[config.mk]
export PLATFORM = ihp-sg13g2
export DESIGN_NAME = dut_host
export DESIGN_NICKNAME = d
export VERILOG_FILES = /design/src/rtl/dut_host.sv
export SDC_FILE = /design/constraint.sdc
export NUM_CORES = 1
export LEC_CHECK = 0
export ABC_AREA = 1
export BUFFER_PORTS_ARGS = -buffer_cell sg13g2_buf_2
export CORE_UTILIZATION = 50
export CTS_CLUSTER_DIAMETER = 120
export CTS_CLUSTER_SIZE = 7
export DETAILED_ROUTE_END_ITERATION = 10
export HOLD_SLACK_MARGIN = 0.06
export PLACE_DENSITY = 0.83
export SLEW_MARGIN = 25
export SYNTH_ARGS = -nofsm -noshare
export SYNTH_HDL_FRONTEND = slang
export SYNTH_SLANG_ARGS = --single-unit
export TNS_END_PERCENT = 10
[constraint.sdc]
create_clock -name clk -period 1.3 [get_ports clk]
set_input_delay 0.065 -clock clk [delete_from_list [all_inputs] [get_ports clk]]
set_output_delay 0.065 -clock clk [all_outputs]
set_load 0.01 [all_outputs]
[src/rtl/dut_host.sv]
// Host sequencer for the cipher core: reset core, load message, pulse req, wait for ack, stream results out.
// Source and sink stall on valid/ready; one byte per 2 cycles readback; define DUT_HOST_TIMEOUT_EN for a WAIT watchdog.
module dut_host #(
    parameter int LOAD_BASE = 0,
    parameter int LOAD_LEN  = 64,
    parameter int RES_BASE  = 64,
    parameter int RES_LEN   = 64,
    parameter int TIMEOUT   = 4095
) (
    input  logic       clk,
    input  logic       init,
    input  logic       start,
    input  logic       src_valid,
    input  logic [7:0] src_data,
    output logic       src_ready,
    output logic       dut_init,
    output logic       dut_req,
    input  logic       dut_ack,
    output logic       mem_wen,
    output logic [7:0] mem_addr,
    output logic [7:0] mem_wdata,
    input  logic [7:0] mem_rdata,
    output logic       res_valid,
    output logic [7:0] res_data,
    input  logic       res_ready,
    output logic       busy,
    output logic       done,
    output logic       timeout
);

    typedef enum logic [3:0] {
        S_IDLE, S_RST, S_LOAD, S_REQ, S_WAIT, S_RD_ADDR, S_RD_DATA, S_FIN, S_ERR
    } state_t;

    localparam logic [8:0] LOAD_LAST = 9'(LOAD_LEN - 1);
    localparam logic [8:0] RES_LAST  = 9'(RES_LEN - 1);
    localparam logic [7:0] LOAD_OFS  = 8'(LOAD_BASE);
    localparam logic [7:0] RES_OFS   = 8'(RES_BASE);

    state_t     state;
    state_t     state_nxt;
    logic [8:0] idx;
    logic [1:0] rst_cnt;
    logic       wr_en;
    logic [7:0] wr_addr;
    logic [7:0] wr_data;
    logic       req_q;
    logic       hold_vld;
    logic [7:0] hold_dat;
    logic       load_fire;

    assign load_fire = (state == S_LOAD) && src_valid;

`ifdef DUT_HOST_TIMEOUT_EN
    logic [11:0] wait_cnt;
    logic        timeout_q;
    logic        wait_expired;

    assign wait_expired = (wait_cnt == 12'(TIMEOUT - 1));

    always_ff @(posedge clk) begin
        if (init) begin
            wait_cnt  <= '0;
            timeout_q <= 1'b0;
        end else begin
            if (state == S_REQ)
                wait_cnt <= '0;
            else if (state == S_WAIT && !dut_ack)
                wait_cnt <= wait_cnt + 12'd1;
            if (state == S_IDLE && start)
                timeout_q <= 1'b0;
            else if (state_nxt == S_ERR)
                timeout_q <= 1'b1;
        end
    end

    assign timeout = timeout_q && !init;
`else
    logic wait_expired;
    assign wait_expired = 1'b0;
    assign timeout      = 1'b0;
`endif

    always_ff @(posedge clk) begin
        if (init)
            state <= S_IDLE;
        else
            state <= state_nxt;
    end

    always_comb begin
        state_nxt = state;
        case (state)
            S_IDLE:    if (start) state_nxt = S_RST;
            S_RST:     if (rst_cnt == 2'd1) state_nxt = S_LOAD;
            S_LOAD:    if (load_fire && idx == LOAD_LAST) state_nxt = S_REQ;
            S_REQ:     state_nxt = S_WAIT;
            S_WAIT: begin
                if (dut_ack)
                    state_nxt = S_RD_ADDR;
                else if (wait_expired)
                    state_nxt = S_ERR;
            end
            S_RD_ADDR: state_nxt = S_RD_DATA;
            S_RD_DATA: if (res_ready) state_nxt = (idx == RES_LAST) ? S_FIN : S_RD_ADDR;
            S_FIN:     state_nxt = S_IDLE;
            S_ERR:     state_nxt = S_IDLE;
            default:   state_nxt = S_IDLE;
        endcase
    end

    // Load writes are registered so no output depends combinationally on src_valid.
    always_ff @(posedge clk) begin
        if (init) begin
            idx      <= '0;
            rst_cnt  <= '0;
            wr_en    <= 1'b0;
            wr_addr  <= '0;
            wr_data  <= '0;
            req_q    <= 1'b0;
            hold_vld <= 1'b0;
            hold_dat <= '0;
        end else begin
            wr_en <= load_fire;
            if (load_fire) begin
                wr_addr <= LOAD_OFS + idx[7:0];
                wr_data <= src_data;
            end
            req_q <= (state == S_REQ);
            case (state)
                S_IDLE: begin
                    idx     <= '0;
                    rst_cnt <= '0;
                end
                S_RST:  rst_cnt <= rst_cnt + 2'd1;
                S_LOAD: begin
                    if (load_fire)
                        idx <= (idx == LOAD_LAST) ? 9'd0 : idx + 9'd1;
                end
                S_RD_DATA: begin
                    if (!hold_vld) begin
                        hold_vld <= 1'b1;
                        hold_dat <= mem_rdata;
                    end
                    if (res_ready) begin
                        hold_vld <= 1'b0;
                        if (idx != RES_LAST)
                            idx <= idx + 9'd1;
                    end
                end
                default: ;
            endcase
        end
    end

    // First RD_DATA cycle shows the fresh read; later cycles show the captured copy.
    always_comb begin
        src_ready = 1'b0;
        dut_init  = init;
        dut_req   = 1'b0;
        mem_wen   = 1'b0;
        mem_addr  = '0;
        mem_wdata = '0;
        res_valid = 1'b0;
        res_data  = '0;
        busy      = 1'b0;
        done      = 1'b0;
        if (!init) begin
            busy      = (state != S_IDLE);
            src_ready = (state == S_LOAD);
            dut_init  = (state == S_RST) || (state == S_ERR);
            dut_req   = req_q;
            done      = (state == S_FIN);
            if (wr_en) begin
                mem_wen   = 1'b1;
                mem_addr  = wr_addr;
                mem_wdata = wr_data;
            end else if (state == S_RD_ADDR || state == S_RD_DATA) begin
                mem_addr = RES_OFS + idx[7:0];
            end
            if (state == S_RD_DATA) begin
                res_valid = 1'b1;
                res_data  = hold_vld ? hold_dat : mem_rdata;
            end
        end
    end

endmodule

==> results of run 1 <==
[power breakdown]
group          switching [W]  internal (W)
sequential         0.0000608       0.00191
clock               0.000288      0.000270
combinational       0.000415      0.000283
total               0.000764       0.00246
[repair_timing]
item	CTS	global route
setup buffers	1	7
gates resized for setup	3	9
hold buffers	10	0
endpoints found under the setup margin	14	17
pin swaps	2	2
endpoints found under the hold margin	10	0
[cell type report]
class / count / area, um2
Clock buffer: 9 / 131
Clock inverter: 7 / 38.1
Fill cell: 411 / 2530
Inverter: 39 / 221
Multi-Input combinational cell: 202 / 1800
Sequential cell: 41 / 2010
Tie cell: 42 / 305
Timing Repair Buffer: 94 / 889
[per-stage QoR]
step	setup TNS (ns)	worst slack (ns)	cell area, um2	util, %	power, W
4_1_cts	0	0.0168	5320	67.1	0.00321
3_5_place_dp	0	0.108	4970	62.6	0.00262
5_1_grt	-0.115	-0.0328	5400	68.1	0.00340
6_report	0	0.0709	5400	68.1	0.00322
2_1_floorplan	0	0.268	4480	-	0.00248
3_3_place_gp	0	0.107	4970	62.6	0.00260
[path summary, 6_finish.rpt]
check	slack, ns	end	cells after the start	startpoint
max reg2reg	0.07	idx[8]	9	idx[0]
min	0.08	hold_vld	3	res_ready
max	0.07	idx[8]	9	idx[0]
min reg2reg	0.29	wr_addr[0]	2	wr_addr[0]
[worst max-delay path, stage by stage, from the launching register on]
cell and delay (ns):
dfrbpq_1 0.23, nand2_2 0.10, nor2_2 0.10, nand3_1 0.17, buf_1 0.13, inv_1 0.05
nand2b_1 0.08, nor3_1 0.12, nor2_1 0.05, nor2_1 0.07
[cells by family (layout without fill, tap and decap cells)]
| kind of cell | after synthesis | in the layout | share of synthesized area (%) |
|---|---|---|---|
| AOI/OAI and AO/OA | 78 | 78 | 17.3 |
| buffers and inverters | 54 | 149 | 9.06 |
| DFF | 41 | 41 | 48.0 |
| other | 2 | 42 | 0.347 |
| and+or+nand+nor | 124 | 124 | 25.3 |
[cells in the mapped netlist, types with 2 or more instances]
cell	n
nor2_1	35
a21oi_1	38
inv_2	2
buf_1	10
dfrbpq_1	41
nor3_2	2
buf_8	2
nand2_2	7
nand3_1	17
nor2_2	7
nor3_1	8
a21oi_2	2
nand2b_1	5
a21o_1	2
inv_1	36
nor2b_1	14
buf_4	2
nand2_1	27
o21ai_1	36
[state kept, by name, indices dropped and copies added, names as in the netlist]
signal	flops
wr_addr	8
rst_cnt	2
wr_en	1
req_q	1
idx	9
wr_data	8
hold_vld	1
hold_dat	8
state	3
[layer usage]
metal	wire length, um	up-vias	share of wire [%]
Metal4	365	2	4.5
Metal3	3370	60	41
Metal1	-	1218	-
Metal5	12	-	0.15
Metal2	4440	993	54
==> implementation parameters, run 1 <==
Parameter                              Value

Timing
  Max-slew violations ... 0
  Count of endpoints failing setup in the final report ... 0
  Number of max-fanout violations in the final report ... 0
  RSZ-0062 raised after global routing ... true
  Worst clock skew on the final layout ... 0.00279 ns
  Achievable clock frequency ... 814 MHz
  Post-layout minimum cycle time ... 1.23 ns
  Slew of the pin with the lowest slew margin ... 0.191 ns
  Hold Slack ... 0.0803 ns
  Worst slew margin ... 92.4%
  Final hold violation count ... 0
  Period Utilization, post-route ... 94.5%

Logic synthesis
  Total standard cell area after synthesis ... 4190 um2
  Top cells by area, synth ... dfrbpq_1 48%, a21oi_1 8.2%, o21ai_1 7.8%, nor2_1 6.1%, inv_1 4.7%
  Sequential-to-total area share from yosys stat ... 48.0%
  Cell type with the highest aggregate area in the netlist ... dfrbpq_1
  Post-synth top area share ... 48.0%
  #FFs+latches synth ... 41
  Count of mapped cells out of synthesis ... 299
  Warnings, synthesis ... 1
  Synth unique cells ... 25
  Mean Syn Cell Area ... 14.0 um2
  Most common flop cell mapped by yosys ... dfrbpq_1

Hold path
  Class of the tightest hold or removal check ... in2reg

Critical path
  Critical path startpoint category ... flip-flop
  Category of the worst setup path capture point ... flip-flop
  Data required time at the worst endpoint ... 1.40 ns
  Startpoint-to-endpoint class of the critical path ... reg2reg
  Maximum fanout encountered on the critical timing path ... 5
  Arrival time of data at the critical path endpoint ... 1.33 ns

CTS
  Number of sinks on the clock net ... 41
  Clock slew at reported path FFs ... 0.04 ns
  Insertion delay to the later sink of the worst-skew pair ... 0.22 ns
  TritonCTS clock tree ... built
  Buffer depth of the longest clock path ... 2
  Total number of H-tree levels ... 3
  Clock root buffer ... buf_4
  Clock buffers created by TritonCTS ... 9

Global routing
  Wire length of the first global-routing pass ... 12900 um
  GR Layer Usage Metal2 ... 19.2%
  Maximum number of pins on one net before global-route repair ... 9
  Metal4 GRT Util ... 0.0890%
  Global-route congestion overflow total ... 0
  Layer with the highest usage ... Metal2
  Antenna violations before repair ... 0
  Via count of the first global-routing pass ... 2174
  Global router's overall resource usage ... 7.21%
  GR Util Metal3 ... 10.6%

Die
  Total I/O pin count ... 54
  Height of the chip ... 127 um
  Number of cell rows ... 23
  Well tap count ... 0
  Initial standard-cell utilization of the core ... 52.8%
  Die Area ... 16000 um2
  Die X ... 127 um
  Core footprint ... 7930 um2

Route
  DRC Markers ... 0
  Remaining antenna violation count after routing ... 0
  Final wirelength ... 8190 um
  First-pass iteration count of the detailed router ... 4
  Total via count after detailed routing ... 2273
  Average routed wire per standard cell ... 18.9 um
  Routed via count divided by cell count ... 5.24
  Number of DRC markers in iteration 0 ... 108

Layout
  Proportion of layout cells with a drive suffix above 1 ... 21.9%
  Diodes inserted ... 0
  Number of cells in the finished layout apart from fillers ... 434
  Most frequent cells in the layout ... 56 x buf_2, 43 x inv_1, 41 x tiehi
  Commonest non-fill, non-tap cell in the layout ... buf_2
  Final-stage net count ... 451
  Area growth from synthesis to final layout ... 28.9%

Placed design
  Cell total after placement ... 400
  Count of buffers from port buffering ... 52
  HPWL after detailed placement ... 6270 um
  Final weighted congestion in routability-driven placement ... 0.507

Pwr
  Leakage component of the power ... 185 nW
  Cell area power density ... 597 nW/um2
  Largest voltage drop on the vdd net ... 5160 uV

Run status
  Status ... finished, final reports clean

Job
  Max Cap Violations ... 0
No activity file was read; power rests on OpenSTA's default activity.
==> run 2: changes to the inputs <==
- REMOVE_ABC_BUFFERS: not set -> 1
==> run 2 against run 1 <==
  * Hold slack improved by 0.040 ns
  * Critical path depth shrank 1
  * Combinational power rose by 3.7%
  * Clock-buffer cell count unchanged
  * Via count is 0.13% lower
  * Clock skew grew 0.0018 ns
  * Sequential cell count is the same
  * Final area is 0.64% higher
  * First-iteration DRC count up 25%
  * Global-route usage grew 0.051 points
  * Die area is the same
  * Critical endpoint is now mem_addr[7]
  * Highest routed layer is now Metal4
==> implementation parameters, run 2 (synthesis gave the netlist of run 1 again) <==
Parameter                              Value

Placed design
  Final weighted congestion in routability-driven placement ... 0.506 (was 0.507)
  Cell total after placement ... 401 (was 400)
  Pre-CTS WS ... 0.107 ns (was 0.108 ns)
  HPWL after detailed placement ... 6230 um (was 6270 um)
  Count of buffers from port buffering ... 52 (unchanged)
  Cell area after placement ... 4970 um2 (about the same)

Layout
  Filler instances ... 423 (was 411)
  Final-stage net count ... 454 (was 451)
  Register ranked first by flip-flop count ... idx (unchanged)
  Sequential cell area in the final layout ... 2010 um2 (about the same)
  Commonest non-fill, non-tap cell in the layout ... buf_2 (unchanged)
  Proportion of layout cells with a drive suffix above 1 ... 21.5% (was 21.9%)
  Area growth from synthesis to final layout ... 29.7% (was 28.9%)
  Number of flip-flops in the largest register ... 9 (unchanged)
  Area occupied by multi-input gates ... 1800 um2 (about the same)
  Final cell area excluding filler cells ... 5430 um2 (was 5400 um2)
  Diodes inserted ... 0 (unchanged)
  Most frequent cells in the layout ... 54 x buf_2, 42 x inv_1, 41 x tiehi (was 56 x buf_2, 43 x inv_1, 41 x tiehi)
  Number of cells in the finished layout apart from fillers ... 437 (was 434)

Timing
  Max-slew violations ... 0 (unchanged)
  Post-layout worst setup margin ... 0.0897 ns (was 0.0709 ns)
  Period Utilization, post-route ... 93.1% (was 94.5%)
  Worst clock skew on the final layout ... 0.00459 ns (was 0.00279 ns)
  Worst slew margin ... 92.6% (was 92.4%)
  Hold Slack ... 0.121 ns (was 0.0803 ns)
  Slew of the pin with the lowest slew margin ... 0.184 ns (was 0.191 ns)
  Final hold violation count ... 0 (unchanged)
  Number of max-fanout violations in the final report ... 0 (unchanged)
  Post-layout minimum cycle time ... 1.21 ns (was 1.23 ns)
  Count of endpoints failing setup in the final report ... 0 (unchanged)
  Achievable clock frequency ... 826 MHz (was 814 MHz)
  RSZ-0062 raised after global routing ... true (unchanged)

Die
  Die X ... 127 um (unchanged)
  Total I/O pin count ... 54 (unchanged)
  Core footprint ... 7930 um2 (unchanged)
  Die Area ... 16000 um2 (unchanged)
  Well tap count ... 0 (unchanged)
  Initial standard-cell utilization of the core ... 52.8% (unchanged)
  Height of the chip ... 127 um (unchanged)
  Number of cell rows ... 23 (unchanged)

Hold path
  Class of the tightest hold or removal check ... in2reg (unchanged)

Route
  Routed via count divided by cell count ... 5.19 (was 5.24)
  Remaining antenna violation count after routing ... 0 (unchanged)
  Average routed wire per standard cell ... 18.9 um (about the same)
  First-pass iteration count of the detailed router ... 6 (was 4)
  DRC Markers ... 0 (unchanged)
  Number of DRC markers in iteration 0 ... 135 (was 108)
  Total via count after detailed routing ... 2270 (was 2273)
  Final wirelength ... 8270 um (was 8190 um)

Pwr
  Leakage component of the power ... 179 nW (was 185 nW)
  Cell area power density ... 596 nW/um2 (was 597 nW/um2)
  Largest voltage drop on the vdd net ... 10900 uV (was 5160 uV)

Global routing
  Global-route congestion overflow total ... 0 (unchanged)
  Antenna violations before repair ... 0 (unchanged)
  Global router's overall resource usage ... 7.26% (was 7.21%)
  Maximum number of pins on one net before global-route repair ... 9 (unchanged)
  Via count of the first global-routing pass ... 2273 (was 2174)
  Wire length of the first global-routing pass ... 13100 um (was 12900 um)

CTS
  Clock root buffer ... buf_4 (unchanged)
  TritonCTS clock tree ... built (unchanged)
  Number of sinks on the clock net ... 41 (unchanged)
  Buffer depth of the longest clock path ... 2 (unchanged)
  Clock slew at reported path FFs ... 0.05 ns (was 0.04 ns)
  Insertion delay to the later sink of the worst-skew pair ... 0.22 ns (about the same)
  Clock buffers created by TritonCTS ... 9 (unchanged)
  Total number of H-tree levels ... 3 (unchanged)

Critical path
  Highest-delay cell along the critical path ... dfrbpq_2 (was dfrbpq_1)
  Category of the worst setup path capture point ... output pin (was flip-flop)
  Ordered list of cells on the worst path ... inv_1, buf_1, nor3_1, nand2_2, inv_1, nand3_1, o21ai_1, buf_2 (was nand2_2, nor2_2, nand3_1, buf_1, inv_1, nand2b_1, nor3_1, nor2_1, nor2_1)
  Critical path buffers and inverters ... 4 (was 2)
  Crit path max-delay family ... buffers and inverters (was simple AND/OR/NAND/NOR gates)
  Startpoint-to-endpoint class of the critical path ... reg2out (was reg2reg)
  CP most frequent cell ... inv_1 (was nor2_1)
  Maximum fanout encountered on the critical timing path ... 5 (unchanged)
  Critical path startpoint category ... flip-flop (unchanged)
  Data required time at the worst endpoint ... 1.24 ns (was 1.40 ns)
  Max incr delay on CP ... 0.19 ns (was 0.23 ns)
  Arrival time of data at the critical path endpoint ... 1.15 ns (was 1.33 ns)

Job
  Max Cap Violations ... 0 (unchanged)

Run status
  Status ... finished, final reports clean (unchanged)
[run 2: final timing paths]
path / start / end / slack (ns) / depth (start not counted)
worst max-delay path: state[2] / mem_addr[7] / 0.09 / 8
worst min-delay path: mem_rdata[0] / hold_dat[0] / 0.12 / 4
worst max register to register: state[0] / idx[6] / 0.12 / 10
worst min register to register: wr_addr[4] / wr_addr[4] / 0.29 / 2
[run 2: layout make-up]
class / instances / area share, %
timing repair buffer: 97 / 17.0
sequential: 41 / 37.0
tie: 42 / 5.61
clock buffer: 9 / 2.40
inverter: 39 / 4.18
clock inverter: 7 / 0.701
multi-input combinational: 202 / 33.1
[run 2: worst register-to-register path, stage by stage, from the launching register on]
cell and delay, ns:
dfrbpq_1 0.20, inv_2 0.03, nand2_2 0.04, buf_2 0.12
nor2_2 0.07, nand2b_1 0.07, nand3_1 0.11, nor2_2 0.11
buf_1 0.13, nand3_1 0.11, a21oi_2 0.07
[run 2: through the flow]
stage	utilization [%]	setup TNS, ns	total power [W]
4_1_cts	67.3	0	0.00323
5_1_grt	68.5	-0.0802	0.00341
6_report	68.5	0	0.00324
3_5_place_dp	62.7	0	0.00262
2_1_floorplan	-	0	0.00243
3_3_place_gp	62.7	0	0.00260
[run 2: per-layer routing]
layer   part of all wire (%)  up-vias  GRT usage (%)  wire length [um]
Metal2                    54      994           18.8              4440
Metal1                     -     1224              -                 -
Metal4                   3.9        0              0               326
Metal5                     0        -              0                 0
Metal3                    42       52           11.1              3500
[run 2: power breakdown]
group	internal [W]	total, W	switching (W)
sequential	0.00190	0.00195	0.0000512
clock	0.000270	0.000559	0.000288
combinational	0.000286	0.000724	0.000438
[run 2: what timing repair did]
| item | 4_1_cts | 5_1_grt |
|---|---|---|
| hold buffers | 10 | 1 |
| endpoints found under the hold margin | 10 | 1 |
| gates resized for setup | 4 | 9 |
| endpoints found under the setup margin | 13 | 23 |
| pin swaps | 2 | 2 |
| setup buffers | 3 | 6 |
==> run 3: changes to the inputs <==
- BUFFER_PORTS_ARGS: -buffer_cell sg13g2_buf_2 -> not set
- DONT_BUFFER_PORTS: not set -> 1
- PLACE_DENSITY: 0.83 -> 0.75
==> run 3 against run 2 <==
  * First-iteration DRC count increased by 26%
  * Final area is 6.4% lower
  * Routed wire length fell by 4.8%
  * Non-clock buffer count fell by 41
  * Sequential share of layout area rose by 2.6 points
  * Critical path depth unchanged
  * Final cell count is 9.4% lower
  * Utilization decreased by 4.4 points
  * Setup slack better by 0.046 ns
  * Combinational power fell by 2%
  * Sequential power barely moved
  * Maximum frequency up 4.0%
  * Largest cell class unchanged
==> implementation parameters, run 3 (synthesis gave the netlist of run 1 again) <==
Parameter                              Value

Run status
  Status ... finished, final reports clean (unchanged)

CTS
  Clock buffers created by TritonCTS ... 9 (unchanged)
  Buffer depth of the longest clock path ... 2 (unchanged)
  Total number of H-tree levels ... 3 (unchanged)
  Clock root buffer ... buf_4 (unchanged)
  TritonCTS clock tree ... built (unchanged)
  Insertion delay to the later sink of the worst-skew pair ... 0.23 ns (was 0.22 ns)
  Number of sinks on the clock net ... 41 (unchanged)
  Clock slew at reported path FFs ... 0.04 ns (was 0.05 ns)

Timing
  Period Utilization, post-route ... 89.5% (was 93.1%)
  Max-slew violations ... 0 (unchanged)
  Post-layout minimum cycle time ... 1.16 ns (was 1.21 ns)
  Number of max-fanout violations in the final report ... 0 (unchanged)
  Slew of the pin with the lowest slew margin ... 0.228 ns (was 0.184 ns)
  Worst clock skew on the final layout ... 0.00566 ns (was 0.00459 ns)
  Worst slew margin ... 90.9% (was 92.6%)
  RSZ-0062 raised after global routing ... true (unchanged)
  Count of endpoints failing setup in the final report ... 0 (unchanged)
  Post-layout worst setup margin ... 0.136 ns (was 0.0897 ns)
  Achievable clock frequency ... 859 MHz (was 826 MHz)
  Final hold violation count ... 0 (unchanged)

Global routing
  Maximum number of pins on one net before global-route repair ... 13 (was 9)
  Via count of the first global-routing pass ... 2102 (was 2273)
  Layer with the highest usage ... Metal2 (unchanged)
  Wire length of the first global-routing pass ... 12600 um (was 13100 um)
  Metal4 GRT Util ... 0.119% (was 0%)
  GR Layer Usage Metal2 ... 19.4% (was 18.8%)
  Global router's overall resource usage ... 7.15% (was 7.26%)
  Global-route congestion overflow total ... 0 (unchanged)
  GR Util Metal3 ... 10.2% (was 11.1%)
  Antenna violations before repair ... 0 (unchanged)

Job
  Max Cap Violations ... 0 (unchanged)

Critical path
  Data required time at the worst endpoint ... 1.24 ns (about the same)
  Category of the worst setup path capture point ... output pin (unchanged)
  Startpoint-to-endpoint class of the critical path ... reg2out (unchanged)
  Critical path startpoint category ... flip-flop (unchanged)
  Source of the worst register-to-register timing path ... idx[6] (was state[0])
  Maximum fanout encountered on the critical timing path ... 6 (was 5)
  Arrival time of data at the critical path endpoint ... 1.10 ns (was 1.15 ns)
  Startpoint of the most critical setup path ... state[0] (was state[2])

Placed design
  Count of buffers from port buffering ... 0 (was 52)
  Final weighted congestion in routability-driven placement ... 0.500 (was 0.506)
  HPWL after detailed placement ... 5810 um (was 6230 um)
  Pre-CTS WS ... 0.0822 ns (was 0.107 ns)

Route
  Total via count after detailed routing ... 2106 (was 2270)
  Remaining antenna violation count after routing ... 0 (unchanged)
  Average routed wire per standard cell ... 19.9 um (was 18.9 um)
  Routed via count divided by cell count ... 5.32 (was 5.19)
  Number of DRC markers in iteration 0 ... 170 (was 135)
  DRC Markers ... 0 (unchanged)
  First-pass iteration count of the detailed router ... 4 (was 6)
  Final wirelength ... 7870 um (was 8270 um)

Layout
  Filler instances ... 425 (was 423)
  Most frequent cells in the layout ... 43 x inv_1, 41 x tiehi, 38 x a21oi_1, 38 x dfrbpq_1, 36 x o21ai_1 (was 54 x buf_2, 42 x inv_1, 41 x tiehi)
  Proportion of layout cells with a drive suffix above 1 ... 11.4% (was 21.5%)
  Commonest non-fill, non-tap cell in the layout ... inv_1 (was buf_2)
  Number of flip-flops in the largest register ... 9 (unchanged)
  Register ranked first by flip-flop count ... idx (unchanged)
  Final-stage net count ... 413 (was 454)
  Area growth from synthesis to final layout ... 21.4% (was 29.7%)
  Diodes inserted ... 0 (unchanged)

Die
  Well tap count ... 0 (unchanged)
  Die X ... 127 um (unchanged)
  Initial standard-cell utilization of the core ... 52.8% (unchanged)
  Number of cell rows ... 23 (unchanged)
  Total I/O pin count ... 54 (unchanged)
  Height of the chip ... 127 um (unchanged)
  Die Area ... 16000 um2 (unchanged)
  Core footprint ... 7930 um2 (unchanged)

Pwr
  Leakage component of the power ... 199 nW (was 179 nW)
  Cell area power density ... 635 nW/um2 (was 596 nW/um2)
  Overall power of the completed layout ... 0.00323 W (was 0.00324 W)
  Largest voltage drop on the vdd net ... 6540 uV (was 10900 uV)

Hold path
  Beginning of the worst hold path ... mem_rdata[2] (was mem_rdata[0])
  Class of the tightest hold or removal check ... in2reg (unchanged)
run 3: final timing paths:
path	endpoint	slack [ns]	cells past startpoint
max	res_data[3]	0.14	8
min	hold_dat[2]	0.08	3
max reg2reg	idx[3]	0.14	10
min reg2reg	wr_addr[5]	0.29	2
run 3: critical path: stages (launching register included):
cell and delay, ns:
dfrbpq_2 0.21, inv_2 0.03, nand2_2 0.08, nor2_2 0.11, inv_2 0.06, nor2_2 0.09, inv_4 0.05, buf_1 0.11
nor2_1 0.13
run 3: what timing repair did:
item,4_1_cts,5_1_grt
endpoints found under the setup margin,10,21
pin swaps,1,3
setup buffers,2,9
hold buffers,14,1
resized for setup,5,4
cloned,0,0
endpoints found under the hold margin,24,1
run 3: cell type report:
type	count	area, um2	share of cell area, %
flip-flops and latches	41	2010	39.6
inverters	39	221	4.35
tie cells	42	305	6.00
repair buffers	56	575	11.3
clock buffers	9	131	2.57
multi-input cells	202	1800	35.4
clock inverters	7	38.1	0.749
run 3: where the power goes:
| group | internal [W] | switching (W) | total, W |
|---|---|---|---|
| combinational | 0.000286 | 0.000425 | 0.000712 |
| sequential | 0.00191 | 0.0000558 | 0.00196 |
| clock | 0.000270 | 0.000287 | 0.000557 |
run 3: per-stage QoR:
stage	TNS [ns]	instances	hold slack [ns]	util, %	area, um2
4_1_cts	0	384	0.0653	62.5	4960
6_report	0	396	0.0812	64.1	5080
2_1_floorplan	0	324	0.118	-	4320
3_5_place_dp	0	352	0.128	57.1	4530
3_3_place_gp	0	352	0.127	57.1	4530
5_1_grt	-0.0143	396	0.0605	64.1	5080
run 3: per-layer routing:
layer	vias to the layer above	wire length [um]
Metal5	-	0
Metal4	0	231
Metal3	44	3280
Metal2	912	4360
Metal1	1150	-
